### src/rtl/genetico_pkg.sv
// Shared parameters, field layout and FSM state type for the genetico configuration loader.
package genetico_pkg;
  localparam int N_LE     = 25;
  localparam int LE_W     = 15;
  localparam int N_OUT    = 8;
  localparam int OUT_W    = 6;
  localparam int N_SRC    = 33;
  localparam int LE_BITS  = N_LE * LE_W;
  localparam int CFG_BITS = LE_BITS + N_OUT * OUT_W;
  localparam int CNT_W    = $clog2(CFG_BITS);

  localparam int FUNC_LSB = 12;
  localparam int SELB_LSB = 6;
  localparam int SELA_LSB = 0;
  localparam int SEL_W    = 6;
  localparam int FUNC_W   = LE_W - FUNC_LSB;

  typedef enum logic [1:0] {IDLE, SHIFT, CHECK} state_e;

  function automatic logic sel_illegal(input logic [SEL_W-1:0] sel);
    return int'(sel) >= N_SRC;
  endfunction
endpackage

### src/rtl/genetico_cfg_loader_if.sv
// Serial stream in, active chromosome configuration and status out.
interface genetico_cfg_loader_if;
  import genetico_pkg::*;

  logic                              start;
  logic                              ser_valid;
  logic                              ser_data;
  logic [N_LE-1:0][LE_W-1:0]         conf_les;
  logic [N_OUT-1:0][OUT_W-1:0]       conf_outs;
  logic                              cfg_valid;
  logic                              busy;
  logic                              done;
  logic                              err;

  modport master (
    output start, ser_valid, ser_data,
    input  conf_les, conf_outs, cfg_valid, busy, done, err
  );

  modport slave (
    input  start, ser_valid, ser_data,
    output conf_les, conf_outs, cfg_valid, busy, done, err
  );
endinterface

### src/rtl/cfg_range_check.sv
// Flags a frame whose LE input selects or output selects reach outside 0..N_SRC-1.
module cfg_range_check
  import genetico_pkg::*;
(
  input  logic [CFG_BITS-1:0] shadow_i,
  output logic                bad_o
);

  // Function codes are all legal; they are folded here only so every input bit has a reader.
  logic unused_func;

  always_comb begin
    bad_o       = 1'b0;
    unused_func = 1'b0;
    for (int i = 0; i < N_LE; i++) begin
      bad_o       = bad_o
                  | sel_illegal(shadow_i[i*LE_W + SELA_LSB +: SEL_W])
                  | sel_illegal(shadow_i[i*LE_W + SELB_LSB +: SEL_W]);
      unused_func = unused_func ^ (^shadow_i[i*LE_W + FUNC_LSB +: FUNC_W]);
    end
    for (int j = 0; j < N_OUT; j++) begin
      bad_o = bad_o | sel_illegal(shadow_i[LE_BITS + j*OUT_W +: OUT_W]);
    end
  end

endmodule

### src/rtl/genetico_cfg_loader.sv
// Shifts a chromosome frame into a shadow register and commits it atomically only if every select is in range.
module genetico_cfg_loader
  import genetico_pkg::*;
(
  input  logic                  clk,
  input  logic                  rst_n,
  genetico_cfg_loader_if.slave  bus
);

  localparam logic [CNT_W-1:0] LAST_BIT = CNT_W'(CFG_BITS - 1);

  state_e                        state_q, state_d;
  logic [CNT_W-1:0]              bit_cnt_q, bit_cnt_d;
  logic [CFG_BITS-1:0]           shadow_q;
  logic [N_LE-1:0][LE_W-1:0]     les_q;
  logic [N_OUT-1:0][OUT_W-1:0]   outs_q;
  logic                          cfg_valid_q;
  logic                          done_q, done_d;
  logic                          err_q, err_d;
  logic                          shift_en;
  logic                          bad;

  cfg_range_check u_check (
    .shadow_i (shadow_q),
    .bad_o    (bad)
  );

  always_comb begin
    state_d   = state_q;
    bit_cnt_d = bit_cnt_q;
    shift_en  = 1'b0;
    done_d    = 1'b0;
    err_d     = 1'b0;
    unique case (state_q)
      IDLE: begin
        if (bus.start) begin
          state_d   = SHIFT;
          bit_cnt_d = '0;
        end
      end
      SHIFT: begin
        // A restart wins over a coincident bit; the shadow keeps stale bits that the new frame overwrites.
        if (bus.start) begin
          bit_cnt_d = '0;
        end else if (bus.ser_valid) begin
          shift_en = 1'b1;
          if (bit_cnt_q == LAST_BIT) state_d = CHECK;
          else                       bit_cnt_d = bit_cnt_q + 1'b1;
        end
      end
      CHECK: begin
        state_d = IDLE;
        done_d  = ~bad;
        err_d   = bad;
      end
      default: state_d = IDLE;
    endcase
  end

  always_ff @(posedge clk or negedge rst_n) begin
    if (!rst_n) begin
      state_q     <= IDLE;
      bit_cnt_q   <= '0;
      shadow_q    <= '0;
      les_q       <= '0;
      outs_q      <= '0;
      cfg_valid_q <= 1'b0;
      done_q      <= 1'b0;
      err_q       <= 1'b0;
    end else begin
      state_q   <= state_d;
      bit_cnt_q <= bit_cnt_d;
      done_q    <= done_d;
      err_q     <= err_d;
      if (shift_en) shadow_q <= {bus.ser_data, shadow_q[CFG_BITS-1:1]};
      if (done_d) begin
        les_q       <= shadow_q[LE_BITS-1:0];
        outs_q      <= shadow_q[CFG_BITS-1:LE_BITS];
        cfg_valid_q <= 1'b1;
      end
    end
  end

  assign bus.conf_les  = les_q;
  assign bus.conf_outs = outs_q;
  assign bus.cfg_valid = cfg_valid_q;
  assign bus.busy      = (state_q != IDLE);
  assign bus.done      = done_q;
  assign bus.err       = err_q;

endmodule

### src/flat_wrapper.sv
// flat-port wrapper written by rule: the top's interface ports become plain ports
module genetico_cfg_loader_flat import genetico_pkg::*;
  (clk, rst_n, bus_start, bus_ser_valid, bus_ser_data, bus_conf_les, bus_conf_outs, bus_cfg_valid, bus_busy, bus_done, bus_err);
  genetico_cfg_loader_if bus_i ();
  input  logic clk;
  input  logic rst_n;
  input wire logic [$bits(bus_i.start)-1:0] bus_start;
  input wire logic [$bits(bus_i.ser_valid)-1:0] bus_ser_valid;
  input wire logic [$bits(bus_i.ser_data)-1:0] bus_ser_data;
  output wire logic [$bits(bus_i.conf_les)-1:0] bus_conf_les;
  output wire logic [$bits(bus_i.conf_outs)-1:0] bus_conf_outs;
  output wire logic [$bits(bus_i.cfg_valid)-1:0] bus_cfg_valid;
  output wire logic [$bits(bus_i.busy)-1:0] bus_busy;
  output wire logic [$bits(bus_i.done)-1:0] bus_done;
  output wire logic [$bits(bus_i.err)-1:0] bus_err;
  assign bus_i.start = bus_start;
  assign bus_i.ser_valid = bus_ser_valid;
  assign bus_i.ser_data = bus_ser_data;
  assign bus_conf_les = bus_i.conf_les;
  assign bus_conf_outs = bus_i.conf_outs;
  assign bus_cfg_valid = bus_i.cfg_valid;
  assign bus_busy = bus_i.busy;
  assign bus_done = bus_i.done;
  assign bus_err = bus_i.err;
  genetico_cfg_loader u_core (.clk(clk), .rst_n(rst_n), .bus(bus_i));
endmodule
### config.mk
export PLATFORM = ihp-sg13g2
export DESIGN_NAME = genetico_cfg_loader_flat
export DESIGN_NICKNAME = d
export VERILOG_FILES = /design/src/rtl/genetico_pkg.sv /design/src/rtl/genetico_cfg_loader_if.sv /design/src/rtl/cfg_range_check.sv /design/src/rtl/genetico_cfg_loader.sv /design/src/flat_wrapper.sv
export SDC_FILE = /design/constraint.sdc
export NUM_CORES = 1
export LEC_CHECK = 0
export ABC_CLOCK_PERIOD_IN_PS = 5100
export BUFFER_PORTS_ARGS = -buffer_cell sg13g2_buf_2
export CORE_MARGIN = 18
export CORE_UTILIZATION = 45
export DETAILED_ROUTE_END_ITERATION = 6
export GPL_TIMING_DRIVEN = 0
export MAX_ROUTING_LAYER = Metal4
export PLACE_DENSITY = 0.7
export SYNTH_ARGS = -nofsm -noshare
export SYNTH_HDL_FRONTEND = slang
export SYNTH_SLANG_ARGS = --single-unit
### constraint.sdc
create_clock -name clk -period 5.1 [get_ports clk]
set_input_delay 1.02 -clock clk [delete_from_list [all_inputs] [get_ports clk]]
set_output_delay 1.02 -clock clk [all_outputs]
set_load 0.005 [all_outputs]
# Yosys cells after proc, flatten, opt, wreduce, memory -nomap -nowiden

Cells that the tools add are included.

Register bits after elaboration: 860
Input port bits: 5
Output and inout bits: 427

Add/subtract/negate cells: 1
Order comparisons: 58
Eq/ne operators: 9
Multiplexer cells: 15
Bitwise gates (word level): 58
Reductions and logical operators: 5

Operators with widths:

| operator                                                               | number |
|---|---|
| 6-bit >= comparator (second input constant)                            | 58 |
| 1-bit OR                                                               | 57 |
| 9-bit two-way mux                                                      | 4 |
| 9-bit one-hot mux with 2 select lines                                  | 1 |
| 9-bit by 1-bit adder with 9-bit output (second input constant)         | 1 |
| 9-bit equality test (second input constant)                            | 1 |
| 2-bit two-way mux                                                      | 4 |
| 4-bit AND reduction                                                    | 2 |
| 2-bit != test (second input constant)                                  | 3 |
| 3-bit != test (second input constant)                                  | 2 |
| 1-bit two-way mux                                                      | 5 |
| 2-bit one-hot mux with 2 select lines                                  | 1 |
| 2-bit nonzero test                                                     | 2 |
| 2-bit by 1-bit equality test with 1-bit output (second input constant) | 1 |
| 2-bit equality test (second input constant)                            | 1 |
| 2-bit zero test                                                        | 1 |
| 2-bit by 1-bit != test with 1-bit output (second input constant)       | 1 |
| 1-bit NOT                                                              | 1 |

# Depth between registers and ports, before layout

Gate-level depths: netlist (run 1).

Word-level depth: 60
Mapped depth: 11
Depth with buffers taken out: 7

# Cells and area by module

A second synthesis (run 1) with hierarchy kept.

Cells, all modules: 2025
Area, all modules: 62304.7 um^2

By module, submodules not included:

| module              | times used | cells an instance | area an instance (um^2) | sequential area each (um^2) |
|---|---|---|---|---|
| genetico_cfg_loader | 1          | 1889              | 60724.3                 | 42130.4 |
| cfg_range_check     | 1          | 136               | 1580.3                  | 0.0 |

# Worst setup path before layout (run 1)

Ideal clock, no wire load.

Kind: input port to flip-flop
Start: in bus_start
End: reg u_core.shadow_q[274]
Library setup time: 0.118 ns
Arrival time: 1.793 ns
Setup slack: 3.189 ns
Stages on the path: 7
Path buffers: 4
Path through: nor3_1 > nand2_1 > buf_1 > buf_2 > buf_2 > buf_2 > mux2_1

Cells in the longest elaborated chain, start to end: 2

RTL lines:

| what                 | RTL line                  | text |
|---|---|---|
| from (decl)          | flat_wrapper.sv:7         | `input wire logic [$bits(bus_i.start)-1:0] bus_start;` |
| 1-bit two-way mux    | genetico_cfg_loader.sv:43 | `if (bus.start) begin` |
| 1-bit two-way mux    | genetico_cfg_loader.sv:34 | `unique case (state_q)` |
| to (signal assigned) | genetico_cfg_loader.sv:75 | `if (shift_en) shadow_q <= {bus.ser_data, shadow_q[CFG_BITS-1:1]};` |
| to (decl)            | genetico_cfg_loader.sv:14 | `logic [CFG_BITS-1:0] shadow_q;` |

Every way passes these cells.
A chain may end at the register's enable or synchronous reset.

# Final worst setup path (run 1)

Start: reg u_core.shadow_q[143]
End: reg u_core.les_q (netlist bit u_core.bus.conf_les[335])

Cells in the longest elaborated chain, start to end: 42

RTL lines:

| what                   | RTL line                  | text |
|---|---|---|
| 6-bit >= comparator    | genetico_pkg.sv:21        | `return int'(sel) >= N_SRC;` |
| 1-bit OR               | cfg_range_check.sv:18     | `\| sel_illegal(shadow_i[i*LE_W + SELB_LSB +: SEL_W]);` |
| 1-bit OR               | cfg_range_check.sv:17     | `\| sel_illegal(shadow_i[i*LE_W + SELA_LSB +: SEL_W])` |
| 1-bit OR               | cfg_range_check.sv:18     |  |
| 1-bit OR               | cfg_range_check.sv:17     |  |
| 1-bit OR               | cfg_range_check.sv:18     |  |
| 1-bit OR               | cfg_range_check.sv:17     |  |
| 1-bit OR               | cfg_range_check.sv:18     |  |
| [19 not listed]        | -                         |  |
| 1-bit OR               | cfg_range_check.sv:18     |  |
| 1-bit OR               | cfg_range_check.sv:17     |  |
| 1-bit OR               | cfg_range_check.sv:18     |  |
| 1-bit OR               | cfg_range_check.sv:17     |  |
| 1-bit OR               | cfg_range_check.sv:18     |  |
| 1-bit OR (8 in series) | cfg_range_check.sv:22     | `bad_o = bad_o \| sel_illegal(shadow_i[LE_BITS + j*OUT_W +: OUT_W]);` |
| 1-bit NOT              | genetico_cfg_loader.sv:53 | `done_d = ~bad;` |
| 1-bit two-way mux      | genetico_cfg_loader.sv:34 |  |
| to (signal assigned)   | genetico_cfg_loader.sv:77 | `les_q <= shadow_q[LE_BITS-1:0];` |
| to (decl)              | genetico_cfg_loader.sv:15 | `logic [N_LE-1:0][LE_W-1:0] les_q;` |

Every way passes these cells.

==> results.py, run 1 <==
metrics = {
    "run_status": {
        "status": "complete, but fails checks",
        "violations": "fanout limit",
    },
    "die": {
        "die_w_um": 407,
        "initial_core_util_pct": 45.6,
        "core_area_mm2": 0.136,
        "rows": 97,
        "die_h_um": 407,
        "dieArea_mm2": 0.165,
        "ios": 432,
        "taps": 0,
    },
    "placement": {
        "gp_congestion": 0.699,
        "port_buffers": 431,
        "dp.cells": 2679,
        "dp_hpwl_um": 95000,
        "dpl_cell_area_mm2": 0.0675,
    },
    "drt": {
        "wl_metal3_um": 56700,
        "wl_um": 122000,
        "dr_wl_metal4_um": 485,
        "drt-pass1-iter-count": 4,
        "first_iter_violations": 857,
        "route.detailed.drc": 0,
        "via_per_inst": 6.63,
        "vias": 18628,
        "final_antenna_net_count": 0,
        "wl_per_cell_um": 43.4,
        "metal2Wirelength_um": 64700,
    },
    "yosys": {
        "synth_area_mm2": 0.0618,
        "synth_xor_area_share_pct": 0,
        "synthCells": 2012,
        "muxShareOfSynthArea_pct": 24.8,
        "yosys.area_share.simple_pct": 2.28,
        "synth_comb_area_leader": "multiplexers",
        "synth_ff_type": "dfrbpq_1",
        "synth_compound_area_share_pct": 1.19,
        "ys_seq_elements": 860,
        "syn-num-nets": 2017,
        "ys_seq_area_share_pct": 68.1,
        "yosysUniqueCellTypes": 26,
        "synth.avg_cell_area_um2": 30.7,
        "ys_warn_count": 1,
    },
    "sta": {
        "fmax_mhz": 279,
        "drv_slew": 0,
        "slew-limit-headroom_pct": 76.4,
        "skew_ns": 0.0145,
        "period_minus_slack_ns": 3.59,
        "drv_fanout": 1,
        "rsz0062_at_grt": "false",
        "hold_viol_final": 0,
        "setup_violations": 0,
        "period_share_pct": 70.4,
        "worst_pin_slew_ns": 0.592,
    },
    "global_routing": {
        "track_usage_pct": 12.9,
        "grt_max_degree": 17,
        "grt_pass1_wl_um": 177000,
        "overflow": 0,
        "grt_pass1_vias": 20983,
        "antenna_found_initial": 0,
    },
    "hold_path": {
        "worstHoldPathType": "flop to flop",
    },
    "critical_path": {
        "cp.required_ns": 5.33,
        "reg2reg_slack_ns": 1.51,
        "cp-start-kind": "flop",
        "slowest_delay_ns": 0.45,
        "cp_top_family": "simple AND/OR/NAND/NOR gates",
        "worstPathCellList": "or4_1 -> o21ai_1 -> nand4_1 -> nor4_2 -> nand4_1 -> nor3_2 -> buf_8 -> buf_16 -> buf_16 -> buf_1 -> buf_16 -> buf_1 -> mux2_1",
        "timing.critical_path.buf_inv": 6,
        "endpoint_kind": "flop",
        "crit_top_cell": "buf_16",
        "crit_path_top_delay_cell": "buf_1",
        "critical_path_class": "flop to flop",
        "arrival_ns": 3.82,
        "cp_max_fo": 8,
    },
    "cells_and_area": {
        "final_cell_area_mm2": 0.0733,
        "stdcell_count": 2809,
        "synthToLayoutAreaGrowth_pct": 18.6,
        "utilization_pct": 54.0,
        "final_nets": 2811,
        "diodes": 0,
        "drive_gt1_share_pct": 23.0,
    },
    "clocking": {
        "postCtsSetupBuffers": 0,
        "htree_levels": 4,
        "cts.clk_slew.worst_paths_ns": 0.02,
        "root_buffer": "buf_16",
        "cts_buffers": 125,
        "clock_latency_ns": 0.36,
        "clockBufferDepth": 3,
        "cts_hold_buffers": 0,
        "cts_tree": "done",
        "post_cts_resized": 0,
        "cts_num_sinks": 860,
    },
    "power_and_ir_drop": {
        "power_w": 0.0152,
        "p_leak_nw": 4540,
        "ir_drop_uv": 3590,
        "p_per_area_mw_per_mm2": 207,
    },
    "job": {
        "cap_violations": 0,
    },
}
## sequential cells by signal, summed over array words and instances, names as in the netlist
register	cells
u_core.bus.cfg_valid	1
u_core.bus.conf_les	375
u_core.bus.done	1
u_core.state_q	2
u_core.bus.conf_outs	48
u_core.bus.err	1
u_core.bit_cnt_q	9
u_core.shadow_q	423
## cell usage after synthesis, types with 5 or more instances
cell type | number | area [µm²]
buf_8 | 24 | 566
nand2_1 | 5 | 36.3
o21ai_1 | 74 | 671
mux2_1 | 846 | 15300
buf_16 | 25 | 1130
nand4_1 | 17 | 185
or4_1 | 59 | 856
inv_1 | 5 | 27.2
dfrbpq_1 | 860 | 42100
buf_1 | 28 | 203
buf_2 | 32 | 290
nor2_1 | 6 | 43.5
## power by group
group          internal [W]  total [W]  switching (W)
Clock               0.00367    0.00559        0.00192
Sequential          0.00921    0.00925      0.0000383
Combinational      0.000139   0.000328       0.000189
## layout by cell type (no fill, tap or decap), types with 2 or more instances in the layout
cell and instances:
mux2_1 846, nand4_1 17, nor2_1 6, nand2b_1 3, dfrbpq_1 860, nand2_1 5, nor2b_1 2, nor4_2 3
and2_1 3, o21ai_1 74, nor3_1 3, a21o_1 2, nand3b_1 2, buf_2 463, buf_1 264, nand3_1 2
inv_1 5, or2_1 3, a21oi_1 4, buf_16 154, buf_8 24, or4_1 59
## metrics by stage
step,TNS (ns),worst slack (ns),hold slack [ns]
6_report,0,1.51,0.311
3_3_place_gp,-4941.89,-6.28,0.296
5_1_grt,0,1.03,0.321
3_5_place_dp,0,1.26,0.305
4_1_cts,0,1.21,0.311
2_1_floorplan,0,3.19,0.282
## cell families (layout without fill, tap and decap cells)
family,Yosys count,in the layout
flops,860,860
simple gates,112,112
mux,846,846
buf+inv,114,911
compound gates,80,80
## final timing paths
kind	start	end	cells past startpoint
max in group asynchronous	rst_n	u_core.shadow_q[128]	8
min in group asynchronous	rst_n	u_core.shadow_q[411]	2
max	u_core.shadow_q[143]	u_core.bus.conf_les[335]	13
max reg2reg	u_core.shadow_q[143]	u_core.bus.conf_les[335]	13
min reg2reg	u_core.bus.cfg_valid	u_core.bus.cfg_valid	1
min	u_core.bus.cfg_valid	u_core.bus.cfg_valid	1
## worst register-to-register path, stage delays in order, from the launching register on
cell,delay (ns)
dfrbpq_1,0.20
or4_1,0.22
o21ai_1,0.41
nand4_1,0.36
nor4_2,0.22
nand4_1,0.43
nor3_2,0.19
buf_8,0.13
buf_16,0.09
buf_16,0.09
buf_1,0.45
buf_16,0.21
buf_1,0.23
mux2_1,0.22
## cell type report
cell class / instances / area [µm²]
Inverter: 5 / 27.2
Fill cell: 6596 / 62400
Clock buffer: 129 / 5850
Timing Repair Buffer: 667 / 5620
Sequential cell: 860 / 42100
Buffer: 109 / 2190
Clock inverter: 1 / 10.9
Multi-Input combinational cell: 1038 / 17500
## per-layer routing
| layer | vias to the layer above | share of wire [%] | global-route usage [%] |
|---|---|---|---|
| Metal1 | 9611 | - | - |
| Metal3 | 80 | 47 | 15.8 |
| Metal2 | 8937 | 53 | 22.3 |
| Metal4 | 0 | 0.40 | 0 |
| Metal5 | - | 0 | - |
No activity file was read; power rests on OpenSTA's default activity.
==> run 2, diff against run 1 <==
--- a/config.mk
+++ b/config.mk
@@ -5,14 +5,14 @@
 export SDC_FILE = /design/constraint.sdc
 export NUM_CORES = 1
 export LEC_CHECK = 0
-export ABC_CLOCK_PERIOD_IN_PS = 5100
+export ABC_CLOCK_PERIOD_IN_PS = 3100
 export BUFFER_PORTS_ARGS = -buffer_cell sg13g2_buf_2
 export CORE_MARGIN = 18
 export CORE_UTILIZATION = 45
 export DETAILED_ROUTE_END_ITERATION = 6
 export GPL_TIMING_DRIVEN = 0
 export MAX_ROUTING_LAYER = Metal4
-export PLACE_DENSITY = 0.7
+export PLACE_DENSITY = 0.72
 export SYNTH_ARGS = -nofsm -noshare
 export SYNTH_HDL_FRONTEND = slang
 export SYNTH_SLANG_ARGS = --single-unit
==> constraint.sdc (replaced) <==
create_clock -name clk -period 3.1 [get_ports clk]
set_input_delay 0.62 -clock clk [delete_from_list [all_inputs] [get_ports clk]]
set_output_delay 0.62 -clock clk [all_outputs]
set_load 0.005 [all_outputs]
==> run 2 against run 1 <==
The flow still finishes with violations (fanout limit). Final cell count about the same. Hold slack worse by 0.00064 ns. Fmax rose by 34%. Count of clock-buffer cells in the layout did not move. Utilization hardly changed.
==> results.py, run 2 (synthesis results as in run 1) <==
metrics = {
    "hold_path": {
        "worstHoldPathType": "flop to flop",
    },
    "die": {
        "dieArea_mm2": 0.165,
        "ios": 432,
        "taps": 0,
        "core_area_mm2": 0.136,
        "die_w_um": 407,
        "rows": 97,
        "die_h_um": 407,
        "initial_core_util_pct": 45.6,
    },
    "sta": {
        "period_minus_slack_ns": 2.67,
        "worst_pin_slew_ns": 0.474,
        "hold_viol_final": 0,
        "drv_slew": 0,
        "fmax_mhz": 374,
        "slew-limit-headroom_pct": 81.1,
        "rsz0062_at_grt": "false",
        "drv_fanout": 1,
        "setup_violations": 0,
        "period_share_pct": 86.2,
        "skew_ns": 0.0423,
    },
    "placement": {
        "gp_congestion": 0.700,
        "dp.cells": 2680,
        "port_buffers": 431,
        "dp_hpwl_um": 94500,
    },
    "drt": {
        "final_antenna_net_count": 0,
        "via_per_inst": 6.65,
        "first_iter_violations": 754,
        "wl_per_cell_um": 43.2,
        "route.detailed.drc": 0,
        "drt-pass1-iter-count": 4,
        "wl_um": 121000,
        "vias": 18694,
    },
    "critical_path": {
        "cp-start-kind": "flop",
        "arrival_ns": 2.89,
        "cp_top_family": "simple AND/OR/NAND/NOR gates",
        "slowest_delay_ns": 0.39,
        "timing.critical_path.buf_inv": 6,
        "crit_top_cell": "buf_16",
        "critical_path_class": "flop to flop",
        "cp_max_fo": 8,
        "crit_path_top_delay_cell": "o21ai_1",
        "endpoint_kind": "flop",
        "cp.required_ns": 3.32,
        "worstPathCellList": "or4_1 -> o21ai_1 -> nand4_1 -> nor4_2 -> nand4_1 -> buf_4 -> nor3_2 -> buf_8 -> buf_16 -> buf_16 -> buf_16 -> buf_1 -> mux2_1",
    },
    "cells_and_area": {
        "synthToLayoutAreaGrowth_pct": 18.7,
        "stdcell_count": 2811,
        "largest_reg_flops": 423,
        "layout_common_cells": "dfrbpq_1 (860), mux2_1 (846), buf_2 (470)",
        "utilization_pct": 54.1,
        "drive_gt1_share_pct": 23.4,
        "final_nets": 2813,
        "largest-register": "u_core.shadow_q",
        "layout_commonest_cell": "dfrbpq_1",
        "diodes": 0,
    },
    "run_status": {
        "violations": "fanout limit",
        "status": "complete, but fails checks",
    },
    "clocking": {
        "cts_tree": "done",
        "root_buffer": "buf_16",
        "clock_latency_ns": 0.38,
        "htree_levels": 4,
        "cts_hold_buffers": 0,
        "cts_num_sinks": 860,
        "cts.clk_slew.worst_paths_ns": 0.02,
        "clockBufferDepth": 3,
        "cts_buffers": 125,
    },
    "power_and_ir_drop": {
        "p_per_area_mw_per_mm2": 340,
        "p_leak_nw": 4550,
        "ir_drop_uv": 5420,
    },
    "global_routing": {
        "grt_pass1_wl_um": 177000,
        "antenna_found_initial": 0,
        "grt_busiest_layer": "Metal2",
        "grtUsagemetal2_pct": 22.2,
        "grt_use_metal3_pct": 15.7,
        "metal4_usage_pct": 0.0152,
        "overflow": 0,
        "grt_pass1_vias": 21048,
        "track_usage_pct": 12.9,
        "grt_max_degree": 17,
    },
    "job": {
        "cap_violations": 0,
    },
}
## run 2: cell count changes in the layout (fill, tap and decap cells not counted)
cell	before	now
buf_1	264	255
buf_2	463	470
buf_4	0	3
buf_8	24	25
## run 2: area by class of cell
class / instances / area (µm²)
Timing Repair Buffer: 669 / 5690
Buffer: 109 / 2190
Multi-Input combinational cell: 1038 / 17500
Clock buffer: 129 / 5850
Sequential cell: 860 / 42100
Clock inverter: 1 / 10.9
Inverter: 5 / 27.2
Fill cell: 6490 / 62300
## run 2: through the flow
stage	worst slack, ns	hold WS (ns)	power (W)	TNS, ns	instance area (µm²)
after floorplan	1.45	0.282	0.0156	0	61800
after detailed placement	-0.493	0.302	0.0159	-17.01	67500
after global routing	0.0000488	0.201	0.0255	0	73400
after global placement	-7.78	0.297	0.0162	-6269.44	65800
after CTS	0.00602	0.262	0.0250	0	73400
final	0.427	0.310	0.0250	0	73400
## run 2: final timing paths
kind	slack [ns]	from	depth (start not counted)	end
hold / removal	0.31	u_core.bus.cfg_valid	1	u_core.bus.cfg_valid
setup reg to reg	0.43	u_core.shadow_q[143]	13	u_core.bus.conf_les[153]
hold reg to reg	0.31	u_core.bus.cfg_valid	1	u_core.bus.cfg_valid
min in group asynchronous	0.89	rst_n	3	u_core.shadow_q[191]
max in group asynchronous	1.11	rst_n	7	u_core.bus.conf_les[273]
setup / recovery	0.43	u_core.shadow_q[143]	13	u_core.bus.conf_les[153]
## run 2: timing repair
item                       CTS  global route
setup buffers                1             0
setup endpoints to repair   84            87
resized for setup            5             9
pin swaps                    3             4
## run 2: layer usage
metal,routed length (µm),share of wire [%],up-vias
Metal5,0,0,-
Metal4,1070,0.88,0
Metal3,56900,47,92
Metal2,63400,52,9001
Metal1,-,-,9601
## run 2: power by group
part	internal (W)	switching (W)
logic	0.000234	0.000306
registers	0.0152	0.0000618
clock network	0.00604	0.00316
total	0.0214	0.00352
==> run 3, diff against run 2 <==
--- a/config.mk
+++ b/config.mk
@@ -5,14 +5,16 @@
 export SDC_FILE = /design/constraint.sdc
 export NUM_CORES = 1
 export LEC_CHECK = 0
-export ABC_CLOCK_PERIOD_IN_PS = 3100
+export ABC_CLOCK_PERIOD_IN_PS = 3050
 export BUFFER_PORTS_ARGS = -buffer_cell sg13g2_buf_2
+export CELL_PAD_IN_SITES_DETAIL_PLACEMENT = 1
+export CELL_PAD_IN_SITES_GLOBAL_PLACEMENT = 2
 export CORE_MARGIN = 18
-export CORE_UTILIZATION = 45
+export CORE_UTILIZATION = 44
 export DETAILED_ROUTE_END_ITERATION = 6
 export GPL_TIMING_DRIVEN = 0
 export MAX_ROUTING_LAYER = Metal4
-export PLACE_DENSITY = 0.72
+export PLACE_DENSITY = 0.84
 export SYNTH_ARGS = -nofsm -noshare
 export SYNTH_HDL_FRONTEND = slang
 export SYNTH_SLANG_ARGS = --single-unit
==> constraint.sdc (replaced) <==
create_clock -name clk -period 3.05 [get_ports clk]
set_input_delay 0.61 -clock clk [delete_from_list [all_inputs] [get_ports clk]]
set_output_delay 0.61 -clock clk [all_outputs]
set_load 0.005 [all_outputs]
==> run 3 against run 2 <==
The flow still finishes with violations (fanout limit). Utilization is essentially flat. First-iteration DRC count grew 10%. Fmax shrank 2.7%. Cell area grew 2.3%. Die area grew 2.1%. Non-clock buffer count grew 45. Power grew 1.9%. Via count grew 3.1%.
==> results.py, run 3 (synthesis results as in run 1) <==
metrics = {
    "die": {
        "dieArea_mm2": 0.169,
        "die_h_um": 411,
        "rows": 98,
        "core_area_mm2": 0.139,
        "die_w_um": 411,
        "initial_core_util_pct": 44.6,
        "ios": 432,
        "taps": 0,
    },
    "sta": {
        "drv_slew": 0,
        "drv_fanout": 1,
        "slew-limit-headroom_pct": 80.8,
        "fmax_mhz": 364,
        "skew_ns": 0.0490,
        "worst_pin_slew_ns": 0.481,
        "hold_viol_final": 0,
        "period_minus_slack_ns": 2.75,
        "setup_violations": 0,
        "timing.final.ws_setup_ns": 0.302,
        "rsz0062_at_grt": "true",
        "period_share_pct": 90.1,
    },
    "cells_and_area": {
        "final_nets": 2858,
        "layout_commonest_cell": "dfrbpq_1",
        "largest_reg_flops": 423,
        "drive_gt1_share_pct": 25.0,
        "synthToLayoutAreaGrowth_pct": 21.4,
        "layout_common_cells": "dfrbpq_1 (858), mux2_1 (846), buf_2 (471)",
        "final_cell_area_mm2": 0.0751,
        "diodes": 0,
        "largest-register": "u_core.shadow_q",
        "stdcell_count": 2856,
        "utilization_pct": 54.1,
    },
    "clocking": {
        "cts.clk_slew.worst_paths_ns": 0.02,
        "htree_levels": 4,
        "clock_latency_ns": 0.38,
        "clockBufferDepth": 3,
        "cts_num_sinks": 860,
        "cts_buffers": 125,
        "cts_tree": "done",
        "cts_hold_buffers": 0,
        "root_buffer": "buf_16",
    },
    "drt": {
        "via_per_inst": 6.75,
        "vias": 19271,
        "first_iter_violations": 832,
        "wl_um": 130000,
        "final_antenna_net_count": 0,
        "wl_per_cell_um": 45.5,
        "route.detailed.drc": 0,
        "drt-pass1-iter-count": 4,
    },
    "critical_path": {
        "critical_path.startpoint": "u_core.shadow_q[142]",
        "rr_endpoint": "u_core.bus.conf_outs[41]",
        "reg2reg_slack_ns": 0.30,
        "cp_max_fo": 8,
        "reg2reg_depth": 13,
        "cp.required_ns": 3.30,
        "endpoint_kind": "flop",
        "cp-start-kind": "flop",
        "arrival_ns": 2.99,
        "critical_path_class": "flop to flop",
        "rr_startpoint": "u_core.shadow_q[142]",
    },
    "hold_path": {
        "min_from": "u_core.shadow_q[314]",
        "whs_endpoint": "u_core.shadow_q[313]",
        "whs_path_depth": 1,
        "worstHoldPathType": "flop to flop",
    },
    "placement": {
        "port_buffers": 431,
        "dpl_cell_area_mm2": 0.0675,
        "dp_slack_ns": -0.975,
        "dp.cells": 2679,
        "dp_hpwl_um": 98900,
        "gp_congestion": 0.708,
    },
    "job": {
        "cap_violations": 0,
    },
    "global_routing": {
        "overflow": 0,
        "track_usage_pct": 13.4,
        "grt_pass1_vias": 21748,
        "grt_max_degree": 17,
        "antenna_found_initial": 0,
        "grt_pass1_wl_um": 188000,
    },
    "run_status": {
        "violations": "fanout limit",
        "status": "complete, but fails checks",
    },
    "power_and_ir_drop": {
        "p_leak_nw": 4440,
        "p_per_area_mw_per_mm2": 339,
        "power_w": 0.0254,
        "ir_drop_uv": 4790,
    },
}
==> run 3: changes by cell type in the layout (fill, tap and decap cells not counted) <==
| cell | delta |
|---|---|
| buf_1 | -10 |
| buf_16 | +25 |
| buf_2 | +1 |
| buf_4 | +10 |
| buf_8 | +19 |
| dfrbpq_1 | -2 |
| dfrbpq_2 | +2 |
==> run 3: where the power goes <==
part           switching (W)  total, W  internal (W)
Sequential         0.0000657    0.0155        0.0154
Combinational       0.000318  0.000560      0.000241
Clock                0.00325   0.00939       0.00613
Total                0.00363    0.0254        0.0218
==> run 3: timing repair <==
item	CTS	global route
pin swaps	6	6
gates cloned	0	0
resized for setup	94	68
setup endpoints to repair	399	329
hold endpoints to repair	0	0
setup buffers	9	39
==> run 3: cell type report <==
cell class / count / area, µm²
Multi-Input combinational cell: 1038 / 17500
Timing Repair Buffer: 715 / 7290
Clock buffer: 129 / 5850
Clock inverter: 1 / 10.9
Fill cell: 7453 / 63600
Sequential cell: 860 / 42100
Buffer: 108 / 2260
Inverter: 5 / 27.2
==> run 3: worst max-delay path by stage <==
stage | cells past startpoint | to
4_1_cts | 14 | u_core.bus.conf_les[255]
5_1_grt | 14 | u_core.bus.conf_les[205]
6_report | 13 | u_core.bus.conf_outs[41]
3_3_place_gp | 1 | u_core.bus.conf_les[109]
3_5_place_dp | 13 | u_core.bus.conf_les[334]
2_1_floorplan | 11 | u_core.bus.conf_les[107]
==> run 3: worst max-delay path, cell delays in order, from the launching register on <==
cell and delay [ns]:
dfrbpq_1 0.20, or4_1 0.22, o21ai_1 0.34, nand4_1 0.44, nor4_2 0.26, nand4_1 0.14
buf_4 0.13, nor3_2 0.13, buf_8 0.12, buf_16 0.08, buf_1 0.13, buf_8 0.11
buf_4 0.15, mux2_1 0.18
==> run 3: stage by stage <==
stage	TNS, ns	hold WS, ns
after detailed placement	-131.31	0.305
after floorplan	0	0.282
after global placement	-6379.40	0.297
final	0	0.292
after global routing	-16.83	0.163
after CTS	-0.519	0.265
==> run 3: per-layer routing <==
layer   up-vias  GRT usage (%)  wire (µm)  part of all wire [%]
Metal5        -              -          0                     0
Metal4        0         0.0468        787                  0.61
Metal3       94           15.9      59100                    45
Metal2     9464           23.5      70100                    54
Metal1     9713              -          -                     -
